<file path="src/rtl/pic_pkg.sv">
// Shared definitions for the PIC control-logic slice: sequencer state
// encodings and the MCS-80/85 CALL opcode.
package pic_pkg;

    // Control-logic sequencer states; encodings 5-7 are decoded as READY.
    typedef enum logic [2:0] {
        CTL_READY = 3'd0,
        CTL_ACK1  = 3'd1,
        CTL_ACK2  = 3'd2,
        CTL_ACK3  = 3'd3,
        CTL_POLL  = 3'd4
    } control_state_t;

    // Opcode driven on the first MCS-80/85 acknowledge pulse.
    localparam logic [7:0] CALL_OPCODE = 8'hCD;

endpackage

</file>
<file path="src/rtl/pic_ack_data_unit_if.sv">
// Bus bundle between the control-logic sequencer and the acknowledge
// data-bus driver. The slave modport is the driver's view.
interface pic_ack_data_unit_if;

    logic       interrupt_acknowledge_n;
    logic       cascade_slave;
    logic       u8086_or_mcs80_config;
    logic [2:0] control_state;
    logic       cascade_output_ack_2_3;
    logic [2:0] interrupt_when_ack1;
    logic [2:0] acknowledge_interrupt;
    logic       call_address_interval_4_or_8_config;
    logic [10:0] interrupt_vector_address;
    logic       read;
    logic       out_control_logic_data;
    logic [7:0] control_logic_data;

    modport master (
        output interrupt_acknowledge_n,
        output cascade_slave,
        output u8086_or_mcs80_config,
        output control_state,
        output cascade_output_ack_2_3,
        output interrupt_when_ack1,
        output acknowledge_interrupt,
        output call_address_interval_4_or_8_config,
        output interrupt_vector_address,
        output read,
        input  out_control_logic_data,
        input  control_logic_data
    );

    modport slave (
        input  interrupt_acknowledge_n,
        input  cascade_slave,
        input  u8086_or_mcs80_config,
        input  control_state,
        input  cascade_output_ack_2_3,
        input  interrupt_when_ack1,
        input  acknowledge_interrupt,
        input  call_address_interval_4_or_8_config,
        input  interrupt_vector_address,
        input  read,
        output out_control_logic_data,
        output control_logic_data
    );

endinterface

</file>
<file path="src/rtl/pic_vector_format.sv">
// Purely combinational vector-byte formatter. Builds the ACK2 or ACK3 byte
// from the vector address, IR level, processor mode and call interval.
module pic_vector_format
    import pic_pkg::*;
(
    input  logic        mode_8086,
    input  logic        interval_4,
    input  logic        select_ack3,
    input  logic [10:0] vector_address,
    input  logic [2:0]  level,
    output logic [7:0]  vector_byte
);

    // Select the field layout: 8086 type byte, MCS-80 low byte, or MCS-80 high byte.
    always_comb begin
        vector_byte = 8'h00;
        if (mode_8086) begin
            if (!select_ack3) begin
                vector_byte = {vector_address[10:6], level};
            end
        end else if (select_ack3) begin
            vector_byte = vector_address[10:3];
        end else if (interval_4) begin
            vector_byte = {vector_address[2:0], level, 2'b00};
        end else begin
            vector_byte = {vector_address[2:1], level, 3'b000};
        end
    end

endmodule

</file>
<file path="src/rtl/pic_ack_data_unit.sv">
// Interrupt-acknowledge data-bus driver for the 8259A-compatible PIC.
// Drives the CALL opcode / vector bytes during INTA pulses, registered
// with one cycle of latency.
// Optional: define ACK_POLL_EN to drive the poll word on a POLL read.
module pic_ack_data_unit #(
    parameter logic [7:0] CALL_OPCODE = pic_pkg::CALL_OPCODE
) (
    input  logic                 clock,
    input  logic                 reset,
    pic_ack_data_unit_if.slave   bus
);

    logic       next_out;
    logic [7:0] next_data;
    logic [7:0] vector_byte;
    logic       out_q;
    logic [7:0] data_q;
    logic       is_ack3;
    logic       mode_8086;

    assign mode_8086 = bus.u8086_or_mcs80_config;
    assign is_ack3   = (bus.control_state == pic_pkg::CTL_ACK3);

    pic_vector_format u_vector_format (
        .mode_8086      (mode_8086),
        .interval_4     (bus.call_address_interval_4_or_8_config),
        .select_ack3    (is_ack3),
        .vector_address (bus.interrupt_vector_address),
        .level          (bus.interrupt_when_ack1),
        .vector_byte    (vector_byte)
    );

    // Decode the next bus byte; INTA has priority over a poll read.
    always_comb begin
        next_out  = 1'b0;
        next_data = 8'h00;
        if (!bus.interrupt_acknowledge_n) begin
            case (bus.control_state)
                pic_pkg::CTL_ACK2: begin
                    if (bus.cascade_output_ack_2_3) begin
                        next_out  = 1'b1;
                        next_data = vector_byte;
                    end
                end
                pic_pkg::CTL_ACK3: begin
                    if (bus.cascade_output_ack_2_3 && !mode_8086) begin
                        next_out  = 1'b1;
                        next_data = vector_byte;
                    end
                end
                pic_pkg::CTL_POLL: begin
                    next_out  = 1'b0;
                end
                default: begin
                    if (!bus.cascade_slave && !mode_8086) begin
                        next_out  = 1'b1;
                        next_data = CALL_OPCODE;
                    end
                end
            endcase
        end
`ifdef ACK_POLL_EN
        else if (bus.read && (bus.control_state == pic_pkg::CTL_POLL)) begin
            next_out  = 1'b1;
            next_data = {1'b1, 4'b0000, bus.acknowledge_interrupt};
        end
`endif
    end

    // Output register; reset clears the bus drive immediately.
    always_ff @(posedge clock or posedge reset) begin
        if (reset) begin
            out_q  <= 1'b0;
            data_q <= 8'h00;
        end else begin
            out_q  <= next_out;
            data_q <= next_data;
        end
    end

    assign bus.out_control_logic_data = out_q;
    assign bus.control_logic_data     = data_q;

endmodule

</file>
<file path="src/flat_wrapper.sv">
// flat-port wrapper written by rule: the top's interface ports become plain ports
module pic_ack_data_unit_flat 
#(
    parameter logic [7:0] CALL_OPCODE = pic_pkg::CALL_OPCODE
)
  (clock, reset, bus_interrupt_acknowledge_n, bus_cascade_slave, bus_u8086_or_mcs80_config, bus_control_state, bus_cascade_output_ack_2_3, bus_interrupt_when_ack1, bus_acknowledge_interrupt, bus_call_address_interval_4_or_8_config, bus_interrupt_vector_address, bus_read, bus_out_control_logic_data, bus_control_logic_data);
  pic_ack_data_unit_if bus_i ();
  input  logic clock;
  input  logic reset;
  input wire logic [$bits(bus_i.interrupt_acknowledge_n)-1:0] bus_interrupt_acknowledge_n;
  input wire logic [$bits(bus_i.cascade_slave)-1:0] bus_cascade_slave;
  input wire logic [$bits(bus_i.u8086_or_mcs80_config)-1:0] bus_u8086_or_mcs80_config;
  input wire logic [$bits(bus_i.control_state)-1:0] bus_control_state;
  input wire logic [$bits(bus_i.cascade_output_ack_2_3)-1:0] bus_cascade_output_ack_2_3;
  input wire logic [$bits(bus_i.interrupt_when_ack1)-1:0] bus_interrupt_when_ack1;
  input wire logic [$bits(bus_i.acknowledge_interrupt)-1:0] bus_acknowledge_interrupt;
  input wire logic [$bits(bus_i.call_address_interval_4_or_8_config)-1:0] bus_call_address_interval_4_or_8_config;
  input wire logic [$bits(bus_i.interrupt_vector_address)-1:0] bus_interrupt_vector_address;
  input wire logic [$bits(bus_i.read)-1:0] bus_read;
  output wire logic [$bits(bus_i.out_control_logic_data)-1:0] bus_out_control_logic_data;
  output wire logic [$bits(bus_i.control_logic_data)-1:0] bus_control_logic_data;
  assign bus_i.interrupt_acknowledge_n = bus_interrupt_acknowledge_n;
  assign bus_i.cascade_slave = bus_cascade_slave;
  assign bus_i.u8086_or_mcs80_config = bus_u8086_or_mcs80_config;
  assign bus_i.control_state = bus_control_state;
  assign bus_i.cascade_output_ack_2_3 = bus_cascade_output_ack_2_3;
  assign bus_i.interrupt_when_ack1 = bus_interrupt_when_ack1;
  assign bus_i.acknowledge_interrupt = bus_acknowledge_interrupt;
  assign bus_i.call_address_interval_4_or_8_config = bus_call_address_interval_4_or_8_config;
  assign bus_i.interrupt_vector_address = bus_interrupt_vector_address;
  assign bus_i.read = bus_read;
  assign bus_out_control_logic_data = bus_i.out_control_logic_data;
  assign bus_control_logic_data = bus_i.control_logic_data;
  pic_ack_data_unit #(.CALL_OPCODE(CALL_OPCODE)) u_core (.clock(clock), .reset(reset), .bus(bus_i));
endmodule
</file>
<file path="config.mk">
export PLATFORM = ihp-sg13g2
export DESIGN_NAME = pic_ack_data_unit_flat
export DESIGN_NICKNAME = d
export VERILOG_FILES = /design/src/rtl/pic_pkg.sv /design/src/rtl/pic_ack_data_unit_if.sv /design/src/rtl/pic_vector_format.sv /design/src/rtl/pic_ack_data_unit.sv /design/src/flat_wrapper.sv
export SDC_FILE = /design/constraint.sdc
export NUM_CORES = 1
export LEC_CHECK = 0
export CAP_MARGIN = 20
export CORE_AREA = 22 22 85 88
export DETAILED_ROUTE_END_ITERATION = 16
export DIE_AREA = 0 0 107 110
export DONT_BUFFER_PORTS = 1
export SYNTH_ARGS = -nofsm -noshare
export SYNTH_HDL_FRONTEND = slang
export SYNTH_SLANG_ARGS = --single-unit
</file>
<file path="constraint.sdc">
create_clock -name clock -period 1 [get_ports clock]
set_input_delay 0.15 -clock clock [delete_from_list [all_inputs] [get_ports clock]]
set_output_delay 0.15 -clock clock [all_outputs]
set_load 0.005 [all_outputs]
</file>
# After elaboration in Yosys (flattened, before gate mapping)
# Cells that the tools add are included.
dict set report totals {
  mem_count 0
  ramBits 0
  word_cells 23
  ff_bits 9
  latchBits 0
  out_inout_bits 9
  rom_bits 0
}
dict set report classes {
  muxes 14
  reduce_logical 4
  shift 0
  n_eq_ne 3
  add_sub_neg 0
  n_div 0
  bitwise_logic 0
  order_cmp 0
  multipliers 0
}
# operator n
set op_table {}
lappend op_table {{8-bit two-way mux} 7}
lappend op_table {{8-bit case mux with 3 select lines} 1}
lappend op_table {{3-bit by 2-bit equality test with 1-bit output (second input constant)} 2}
lappend op_table {{6-bit two-way mux} 1}
lappend op_table {{1-bit two-way mux} 4}
lappend op_table {{3-bit equality test (second input constant)} 1}
lappend op_table {{1-bit case mux with 3 select lines} 1}
lappend op_table {{1-bit logical AND} 2}
lappend op_table {{1-bit logical NOT} 2}

# Depth between registers and ports, before layout
# Gate-level depths: netlist of the first run.
dict set report depth {
  depth_word 6
  mapped_depth 5
  depth_no_buf 4
}

# Modules after synthesis
# A second synthesis of the first run with hierarchy kept.
dict set report hier_totals {
  cells_unflattened 65
  area_unflattened_um2 972.4
}
# mod instances area_per_inst_um2 cells_each seq_area_each_um2
set by_module_without_submodules {}
lappend by_module_without_submodules {pic_ack_data_unit 1 689.5 34 440.9}
lappend by_module_without_submodules {pic_vector_format 1 282.9 31 0.0}

# Worst setup path after synthesis of the first run
# OpenSTA, ideal clock, no wires.
dict set report synth_timing {
  path_type {input-to-reg}
  from {input port bus_control_state[1]}
  to {register u_core.data_q[3] (netlist: u_core.bus.control_logic_data[3])}
  arrival_time_ns 0.679
  path_stages 4
  path_slack_ns 0.193
  required_ns 0.872
  setup_ns 0.128
  path_cell_list {nor2b_2 > nand3b_1 > a21o_2 > o21ai_1}
}
dict set report synth_between {
  elab_chain_cells 6
  elab_cells_between_ends 10
  classes_between {eq/ne (3); mux (7)}
}
# element line
set synth_lines {}
lappend synth_lines {{from (decl)} flat_wrapper.sv:13} ;# input wire logic [$bits(bus_i.control_state)-1:0] bus_control_state;
lappend synth_lines {{3-bit by 2-bit equality test with 1-bit output} {pic_ack_data_unit.sv:22, pic_ack_data_unit.sv:38}}
lappend synth_lines {{8-bit two-way mux, on equally long branches} {pic_vector_format.sv:21, pic_vector_format.sv:18}}
lappend synth_lines {{8-bit two-way mux} pic_vector_format.sv:17} ;# if (mode_8086) begin
lappend synth_lines {{8-bit two-way mux, on equally long branches} {pic_ack_data_unit.sv:46, pic_ack_data_unit.sv:40}}
lappend synth_lines {{8-bit case mux with 3 select lines (*)} pic_ack_data_unit.sv:38} ;# case (bus.control_state)
lappend synth_lines {{8-bit two-way mux (*)} pic_ack_data_unit.sv:37} ;# if (!bus.interrupt_acknowledge_n) begin
lappend synth_lines {{net u_core.next_data[3]} pic_ack_data_unit.sv:14} ;# logic [7:0] next_data;
lappend synth_lines {{to (signal assigned)} pic_ack_data_unit.sv:77} ;# data_q <= next_data;
lappend synth_lines {{to (decl)} pic_ack_data_unit.sv:17} ;# logic [7:0] data_q;
# Mark *: on every way through the listed nets, which the timed path passes. The rest lies on a longest branch.

# Final worst setup path of the first run
dict set report layout_timing {
  from {input port bus_control_state[1]}
  to {register u_core.data_q[2] (netlist: u_core.bus.control_logic_data[2])}
}
# Same word-level chain as after synthesis.

==> results_dict.tcl, run 1 <==
set metrics [dict create \
    critPathRequiredTime_ps 1030 \
    hp-class "primary input to register" \
    area_overhead_of_the_layout_relative_to_synthesis_pct 4.797 \
    detailedRoute.firstIterationViolations 39 \
    route.detailed.wl_per_inst_um 31.88 \
    final_period_minus_worst_setup_slack_ps 672.7 \
    multiInputGateArea_um2 515.3 \
    die_height_um 110 \
    grt_pass1_wl_um 3067 \
    grtUsageTotal_pct 2.534 \
    drt-vias-per-instance 6.672 \
    report.final.setup_viol 0 \
    htree_num_levels 1 \
    rsz0062_at_grt "false" \
    max_stage_delay_ps 130 \
    post_synth.cell_area_avg_um2 16.12 \
    cts.path.max_buffers 2 \
    clock_tree_from_tritoncts "done" \
    min_period_over_period_pct 67.27 \
    finalNonFillerCells 67 \
    timing.final.hold_violations 0 \
    drv_fanout 0 \
    cts-hold-fix-buffers 0 \
    dp_worst_setup_slack_ps 180.1 \
    ios 37 \
    setup_total_negative_slack_ps 0 \
    post_route_cells_drive_above_1_share_pct 8.955 \
    detailedRoute.firstPassIterationCount 4 \
    hold_ws_ps 101.1 \
    port_buffers 0 \
    worst_path_dominant_cell_family "simple AND/OR/NAND/NOR gates" \
    synth.lib_cells_used.distinct 21 \
    worstSetupPathType "primary input to register" \
    route.metal4.wl_um 60 \
    remaining_drc_errors 0 \
    dr_wl_metal3_um 703 \
    startpoint_type "primary input" \
    crit_path_max_fanout 5 \
    cts_setup_buffers 0 \
    fmax_mhz 1486 \
    status "completed" \
    kind_of_capture_point_of_the_worst_setup_path "register" \
    slew_viol_final 0 \
    timing.critical_path.cells "nor2b_2 > nand3b_1 > buf_1 > a21o_1 > o21ai_1" \
    dp.cells 63 \
    place_hpwl_um 1912 \
    detail-route-antenna-nets 0 \
    start_util_pct 24.34 \
    grt-ovfl-total 0 \
    chipWidth_um 107 \
    fin_ws_ps 327.3 \
    synth_sequential_area_ratio_pct 44.84 \
    postSynthNetCount 89 \
    yosysWarnings 1 \
    diodes 0 \
    core_area_um2 4041 \
    total_power_mw 0.6958 \
    worst_setup_hold_path_clk_slew_ps 50 \
    worst_hold_path.num_cells 2 \
    max-vdd-ir-drop_mv 0.4461 \
    wirelength_metal2_um 1373 \
    power.density_nw_per_um2 675.1 \
    synth.cell_area_um2 983.4 \
    floorplan.die_area_um2 11770 \
    cell_row_count 17 \
    number_of_clock_sinks_seen_by_cts 9 \
    slew_headroom_pct 93.76 \
    tapcell.inserted 0 \
    numCtsBuffers 3 \
    worst_ep_arrival_time_ps 700 \
    final_util_pct 25.51 \
    stdcell_area_um2 1031 \
    gp_congestion 0.4755 \
    total_leakage_power_nw 189.8 \
    max_cap_viols 0 \
    filler_cell_count 288 \
    ys_ff_latch 9 \
    crit_slowest_cell "sg13g2_nor2b_2" \
    regArea_um2 440.9 \
    crit_cells 5 \
    first_global_vias 405 \
    via_count 447 \
    detailed_place.area_um2 997.9 \
    number_of_antenna_violations_at_the_first_check_in_global_routing 0 \
    finalWirelength_um 2136 \
    grt_max_degree 12 \
    transition_time_at_the_pin_with_the_least_slew_margin_ps 156.6 \
    cts-root-buf "sg13g2_buf_2" \
    finish.net_count 96 \
    critical_path_buf_inv_count 1 \
    postCtsResizedCells 0 \
    synthesis.instances 61 \
]
-- final timing paths --
| check | from | endpoint | slack (ps) |
|---|---|---|---|
| max | bus_control_state[1] | u_core.bus.control_logic_data[2] | 330 |
| min | bus_interrupt_vector_address[9] | u_core.bus.control_logic_data[6] | 100 |
| max in group asynchronous | reset | u_core.bus.control_logic_data[1] | 610 |
| min in group asynchronous | reset | u_core.bus.out_control_logic_data | 180 |
-- synth_stat cells, drive strengths merged --
master	count	area, um^2
and2	1	9.072
mux2	6	108.9
xnor2	1	14.52
nand3b	2	25.40
inv	2	10.89
a22oi	5	54.24
nand3	4	36.29
buf	2	16.33
nor3	1	9.072
nor2	3	21.77
and3	1	12.70
dfrbpq	9	440.9
a21oi	5	45.36
a21o	3	39.92
nand2b	3	27.22
nand2	6	43.55
o21ai	5	45.36
nor2b	2	21.77
-- flip-flops by register name, indices dropped and copies added, names as in the netlist --
register / cells
u_core.bus.control_logic_data: 8
u_core.bus.out_control_logic_data: 1
-- area by class of cell --
class | count | share of cell area (%)
inverters | 2 | 1.056
flip-flops and latches | 9 | 42.78
repair buffers | 4 | 2.993
clock inverters | 1 | 0.5282
clock buffers | 3 | 2.641
multi-input cells | 48 | 50.00
-- kinds of logic after synthesis --
kind of cell | synth area share, %
AO/OA/AOI/OAI | 18.80
XOR/XNOR | 1.476
buffers and inverters | 2.768
flip-flops | 44.84
multiplexers | 11.07
AND/OR/NAND/NOR | 21.04
-- routing by layer --
| layer | vias to the layer above | GRT usage, % | share of wire, % |
|---|---|---|---|
| Metal5 | - | 0 | 0 |
| Metal4 | 0 | 0 | 2.8 |
| Metal3 | 13 | 2.707 | 33 |
| Metal2 | 197 | 8.047 | 64 |
| Metal1 | 237 | - | - |
-- where the power goes --
| group | internal, mW | switching (mW) |
|---|---|---|
| clock | 0.0622 | 0.0656 |
| sequential | 0.500 | 0.00343 |
| combinational | 0.0347 | 0.0296 |
-- cells in the final DEF (no fill, tap or decap) --
cell and instances:
sg13g2_nand2_1 6, sg13g2_buf_2 4, sg13g2_and3_1 1, sg13g2_buf_1 3, sg13g2_a22oi_1 5, sg13g2_o21ai_1 5
sg13g2_xnor2_1 1, sg13g2_nor2_1 3, sg13g2_nor2b_1 1, sg13g2_a21o_2 1, sg13g2_a21o_1 2, sg13g2_nand3b_1 2
sg13g2_nor2b_2 1, sg13g2_nand3_1 4, sg13g2_dfrbpq_1 9, sg13g2_a21oi_1 5, sg13g2_nor3_1 1, sg13g2_and2_1 1
sg13g2_nand2b_1 3, sg13g2_inv_1 3, sg13g2_mux2_1 6
(Power assumes the default switching activity.)
==> inputs of run 2 (changes only) <==
==> constraint.sdc (replaced) <==
create_clock -name clock -period 0.8 [get_ports clock]
set_input_delay 0.12 -clock clock [delete_from_list [all_inputs] [get_ports clock]]
set_output_delay 0.12 -clock clock [all_outputs]
set_load 0.005 [all_outputs]
==> run 2 against run 1 <==
  * Routed wire length is 0.56% higher
  * Largest power group unchanged
  * Critical path type unchanged
  * Combinational power is 33% higher
  * Via count is 2.5% lower
  * Die area stayed put
  * Global-route usage hardly changed
  * Critical path depth stayed put
  * Sequential share of layout area is 1.5 points lower
==> results_dict.tcl, run 2 (synthesis results as in run 1) <==
set metrics [dict create \
    status "completed" \
    htree_num_levels 1 \
    cts-root-buf "sg13g2_buf_2" \
    drv_fanout 0 \
    first_global_vias 425 \
    kind_of_capture_point_of_the_worst_setup_path "register" \
    setup_crit_end "u_core.bus.control_logic_data[2]" \
    crit_path_max_fanout 5 \
    route.detailed.wl_per_inst_um 31.13 \
    floorplan.die_area_um2 11770 \
    chipWidth_um 107 \
    layout.cells.most_common_list "sg13g2_dfrbpq_1 (9), sg13g2_nand2_1 (6), sg13g2_mux2_1 (6)" \
    min_period_over_period_pct 80.23 \
    number_of_antenna_violations_at_the_first_check_in_global_routing 0 \
    via_count 436 \
    ios 37 \
    stdcell_area_um2 1067 \
    finalWirelength_um 2148 \
    core_area_um2 4041 \
    die_height_um 110 \
    tapcell.inserted 0 \
    drt-vias-per-instance 6.319 \
    numCtsBuffers 3 \
    post_route_cells_drive_above_1_share_pct 10.14 \
    startpoint_type "primary input" \
    transition_time_at_the_pin_with_the_least_slew_margin_ps 155.3 \
    finish.net_count 98 \
    grt_use_metal3_pct 2.675 \
    fmax_mhz 1558 \
    diodes 0 \
    critPathRequiredTime_ps 830 \
    hold_ws_ps 71.15 \
    dp.cells 65 \
    port_buffers 0 \
    final_period_minus_worst_setup_slack_ps 641.9 \
    slew_headroom_pct 93.81 \
    grtUsageTotal_pct 2.579 \
    cts-hold-fix-buffers 0 \
    slew_viol_final 0 \
    postCtsResizedCells 0 \
    grt.metal2_usage_pct 8.292 \
    hold_path.startpoint "bus_interrupt_vector_address[9]" \
    total_leakage_power_nw 186.7 \
    groute.layer.metal4.usage_pct 0 \
    grt-ovfl-total 0 \
    grt_pass1_wl_um 3132 \
    total_power_mw 0.8775 \
    max_cap_viols 0 \
    cts_setup_buffers 0 \
    cell_row_count 17 \
    area_overhead_of_the_layout_relative_to_synthesis_pct 8.487 \
    largest_register_ff_count 8 \
    start_util_pct 24.34 \
    hp-class "primary input to register" \
    detailedRoute.firstPassIterationCount 3 \
    remaining_drc_errors 0 \
    detail-route-antenna-nets 0 \
    report.final.setup_viol 0 \
    power.density_nw_per_um2 822.5 \
    timing.final.hold_violations 0 \
    finalNonFillerCells 69 \
    worst_ep_arrival_time_ps 670 \
    crit_path_start "bus_control_state[1]" \
    detailedRoute.firstIterationViolations 14 \
    cts.path.max_buffers 2 \
    number_of_clock_sinks_seen_by_cts 9 \
    busiest_layer "Metal2" \
    final_common_cell "sg13g2_dfrbpq_1" \
    max-vdd-ir-drop_mv 0.5281 \
    setup_total_negative_slack_ps 0 \
    worstSetupPathType "primary input to register" \
    worst_setup_hold_path_clk_slew_ps 50 \
    place_hpwl_um 1904 \
    clock_tree_from_tritoncts "done" \
    grt_max_degree 12 \
    gp_congestion 0.4750 \
    detailed_place.area_um2 1034 \
    rsz0062_at_grt "false" \
]
## run 2: metrics by stage
step,util [%],worst slack [ps]
2_1_floorplan,-,23.02
3_3_place_gp,25.60,12.94
3_5_place_dp,25.60,6.126
4_1_cts,26.40,166.0
5_1_grt,26.40,126.6
6_report,26.40,158.1
## run 2: layer usage
metal / wire [um] / share of wire (%) / vias to the layer above
Metal1: - / - / 243
Metal2: 1416 / 66 / 191
Metal3: 723 / 34 / 2
Metal4: 7 / 0.33 / 0
Metal5: 0 / 0 / -
## run 2: report_power, final
| part | total [mW] | internal (mW) | switching, mW |
|---|---|---|---|
| registers | 0.629 | 0.625 | 0.00426 |
| clock network | 0.163 | 0.0778 | 0.0846 |
| logic | 0.0858 | 0.0480 | 0.0378 |
| total | 0.878 | 0.751 | 0.127 |
## run 2: worst max-delay path: stages
cell and delay [ps]:
sg13g2_nor2b_2 130, sg13g2_nand3b_1 130, sg13g2_buf_1 110, sg13g2_a21o_1 110, sg13g2_o21ai_1 70
## run 2: area by class of cell
| type | instances | area [um^2] |
|---|---|---|
| Sequential cell | 9 | 440.9 |
| Timing Repair Buffer | 6 | 67.13 |
| Fill cell | 294 | 2974 |
| Clock buffer | 3 | 27.22 |
| Clock inverter | 1 | 5.443 |
| Multi-Input combinational cell | 48 | 515.3 |
| Inverter | 2 | 10.89 |
## run 2: worst min path at each step
stage	depth (start not counted)	slack (ps)	endpoint
after floorplan	2	220	u_core.bus.control_logic_data[6]
after detailed placement	2	240	u_core.bus.control_logic_data[7]
after global placement	2	240	u_core.bus.control_logic_data[6]
after global routing	2	70	u_core.bus.control_logic_data[7]
after CTS	2	70	u_core.bus.control_logic_data[7]
final	2	70	u_core.bus.control_logic_data[6]
==> inputs of run 3 (changes only) <==
--- a/config.mk
+++ b/config.mk
@@ -5,6 +5,7 @@
 export SDC_FILE = /design/constraint.sdc
 export NUM_CORES = 1
 export LEC_CHECK = 0
+export ABC_AREA = 1
 export CAP_MARGIN = 20
 export CORE_AREA = 22 22 85 88
 export DETAILED_ROUTE_END_ITERATION = 16
==> run 3 against run 2 <==
  * Synthesized area shrank 0.92%
  * Largest power group unchanged
  * Largest cell class unchanged
  * First-iteration DRC count is the same
  * Hold slack lost 47 ps
  * Clock power is essentially flat
  * Global-route usage is essentially flat
  * Critical path type unchanged
  * Die area is the same
  * Via count shrank 0.92%
  * Count of clock-buffer cells in the layout is the same
  * Sequential power is essentially flat
  * Routed wire length grew 0.47%
==> results_dict.tcl, run 3 <==
set metrics [dict create \
    status "completed" \
    startpoint_type "primary input" \
    total_power_mw 0.8700 \
    transition_time_at_the_pin_with_the_least_slew_margin_ps 183.5 \
    detailedRoute.firstPassIterationCount 2 \
    synthesis.instances 74 \
    synth_top_area_share_pct 45.25 \
    port_buffers 0 \
    slew_headroom_pct 92.68 \
    worst_hold_path.num_cells 1 \
    detail-route-antenna-nets 0 \
    ios 37 \
    drv_fanout 0 \
    fin_ws_ps 162.8 \
    finalWirelength_um 2158 \
    synth_ff_type "sg13g2_dfrbpq_1" \
    final_util_pct 25.82 \
    postCtsResizedCells 0 \
    synth_sequential_area_ratio_pct 45.25 \
    finish.net_count 112 \
    start_util_pct 24.11 \
    kind_of_capture_point_of_the_worst_setup_path "register" \
    final_common_cell "sg13g2_nor2_1" \
    via_count 432 \
    synth.area.top_cells "sg13g2_dfrbpq_1 (45%), sg13g2_nor2_1 (10%), sg13g2_nand2_1 (7.4%)" \
    tapcell.inserted 0 \
    groute.layer.metal4.usage_pct 0 \
    post_synth.cell_area_avg_um2 13.17 \
    post_route_cells_drive_above_1_share_pct 8.434 \
    filler_cell_count 299 \
    area_overhead_of_the_layout_relative_to_synthesis_pct 7.076 \
    cts-hold-fix-buffers 0 \
    final_period_minus_worst_setup_slack_ps 637.2 \
    busiest_layer "Metal2" \
    detailedRoute.firstIterationViolations 14 \
    slew_viol_final 0 \
    min_period_over_period_pct 79.65 \
    cts.path.max_buffers 2 \
    hold_ws_ps 24.45 \
    diodes 0 \
    worst_ep_arrival_time_ps 680 \
    floorplan.die_area_um2 11770 \
    timing.final.hold_violations 0 \
    synth.cell_area_um2 974.3 \
    power.density_nw_per_um2 833.9 \
    place_hpwl_um 1986 \
    postSynthNetCount 102 \
    drt-vias-per-instance 5.205 \
    critPathRequiredTime_ps 840 \
    hold_path.startpoint "bus_interrupt_acknowledge_n" \
    ys_ff_latch 9 \
    die_height_um 110 \
    hp-class "primary input to register" \
    first_global_vias 444 \
    grt.metal2_usage_pct 6.046 \
    grt-ovfl-total 0 \
    number_of_clock_sinks_seen_by_cts 9 \
    htree_num_levels 1 \
    yosysWarnings 1 \
    synth_top_cells_by_count "sg13g2_nor2_1 (14), sg13g2_nand2_1 (10), sg13g2_dfrbpq_1 (9)" \
    max_cap_viols 0 \
    worstHoldEndpoint "u_core.bus.control_logic_data[2]" \
    worstSetupPathType "primary input to register" \
    core_area_um2 4041 \
    synth.lib_cells_used.distinct 15 \
    number_of_antenna_violations_at_the_first_check_in_global_routing 0 \
    synth_largest_area_cell "sg13g2_dfrbpq_1" \
    fmax_mhz 1569 \
    dp_worst_setup_slack_ps -17.85 \
    remaining_drc_errors 0 \
    grt_use_metal3_pct 4.363 \
    grt_pass1_wl_um 2995 \
    synth.most_common_cell "sg13g2_nor2_1" \
    cts_setup_buffers 0 \
    regArea_um2 440.9 \
    chipWidth_um 107 \
    route.detailed.wl_per_inst_um 26.00 \
    max-vdd-ir-drop_mv 0.7330 \
    clock_tree_from_tritoncts "done" \
    crit_path_max_fanout 4 \
    numCtsBuffers 3 \
    grtUsageTotal_pct 2.561 \
    multiInputGateArea_um2 468.1 \
    total_leakage_power_nw 187.2 \
    layout.cells.most_common_list "sg13g2_nor2_1 (14), sg13g2_nand2_1 (10), sg13g2_inv_1 (9), sg13g2_dfrbpq_1 (9), sg13g2_a21oi_1 (7)" \
    report.final.setup_viol 0 \
    gp_congestion 0.5077 \
    cts-root-buf "sg13g2_buf_2" \
    rsz0062_at_grt "false" \
    largest_register_ff_count 8 \
    grt_max_degree 8 \
    cell_row_count 17 \
    worst_setup_hold_path_clk_slew_ps 50 \
]
## run 3: changes by cell type after synthesis, moves of 3 or more
cell,previous run,this run
sg13g2_nor2_1,3,14
sg13g2_inv_1,2,8
sg13g2_mux2_1,6,0
sg13g2_nor2b_1,1,6
sg13g2_nand2_1,6,10
sg13g2_a22oi_1,5,2
sg13g2_nand2b_1,3,6
sg13g2_o21ai_1,5,2
## run 3: final cells by class
cell class | instances | share of cell area (%)
Sequential cell | 9 | 42.26
Multi-Input combinational cell | 55 | 44.87
Timing Repair Buffer | 5 | 3.478
Inverter | 10 | 6.261
Clock inverter | 1 | 0.5217
Clock buffer | 3 | 2.609
## run 3: critical path: stages
cell and delay (ps):
sg13g2_inv_4 20, sg13g2_nand3_1 150, sg13g2_xnor2_1 210, sg13g2_nor2b_1 70
sg13g2_nor2_1 70, sg13g2_nor2_1 40
## run 3: cells by family (layout without fill, tap and decap cells)
kind of cell / count (synthesis) / after routing / share of synthesized area [%]
flops: 9 / 9 / 45.25
compound gates: 11 / 11 / 10.61
buf+inv: 10 / 19 / 6.704
xor+xnor: 1 / 1 / 1.490
simple gates: 43 / 43 / 35.94
## run 3: where the power goes
part,internal (mW),switching [mW],total (mW)
Clock,0.0778,0.0825,0.161
Sequential,0.625,0.00443,0.630
Combinational,0.0363,0.0436,0.0799
Total,0.739,0.131,0.870
## run 3: metal layers
metal | part of all wire (%) | routed length, um
Metal3 | 50 | 1078
Metal5 | 0 | 0
Metal2 | 50 | 1080
Metal4 | 0 | 0
## run 3: through the flow
step / area (um^2) / TNS (ps) / std cells
2_1_floorplan: 974.3 / 0 / 74
3_3_place_gp: 1011 / 0 / 79
3_5_place_dp: 1011 / -83.48 / 79
4_1_cts: 1043 / 0 / 83
5_1_grt: 1043 / 0 / 83
6_report: 1043 / 0 / 83
## run 3: worst max-delay path by stage
stage / cells after the start / slack [ps] / start / to
floorplan: 6 / 60 / bus_control_state[2] / u_core.bus.control_logic_data[4]
finish: 6 / 160 / bus_control_state[2] / u_core.bus.control_logic_data[3]
detailed placement: 6 / -20 / bus_control_state[2] / u_core.bus.control_logic_data[3]
global route: 6 / 80 / bus_control_state[2] / u_core.bus.control_logic_data[3]
CTS: 6 / 150 / bus_control_state[2] / u_core.bus.control_logic_data[5]
global placement: 6 / 5 / bus_control_state[2] / u_core.bus.control_logic_data[5]
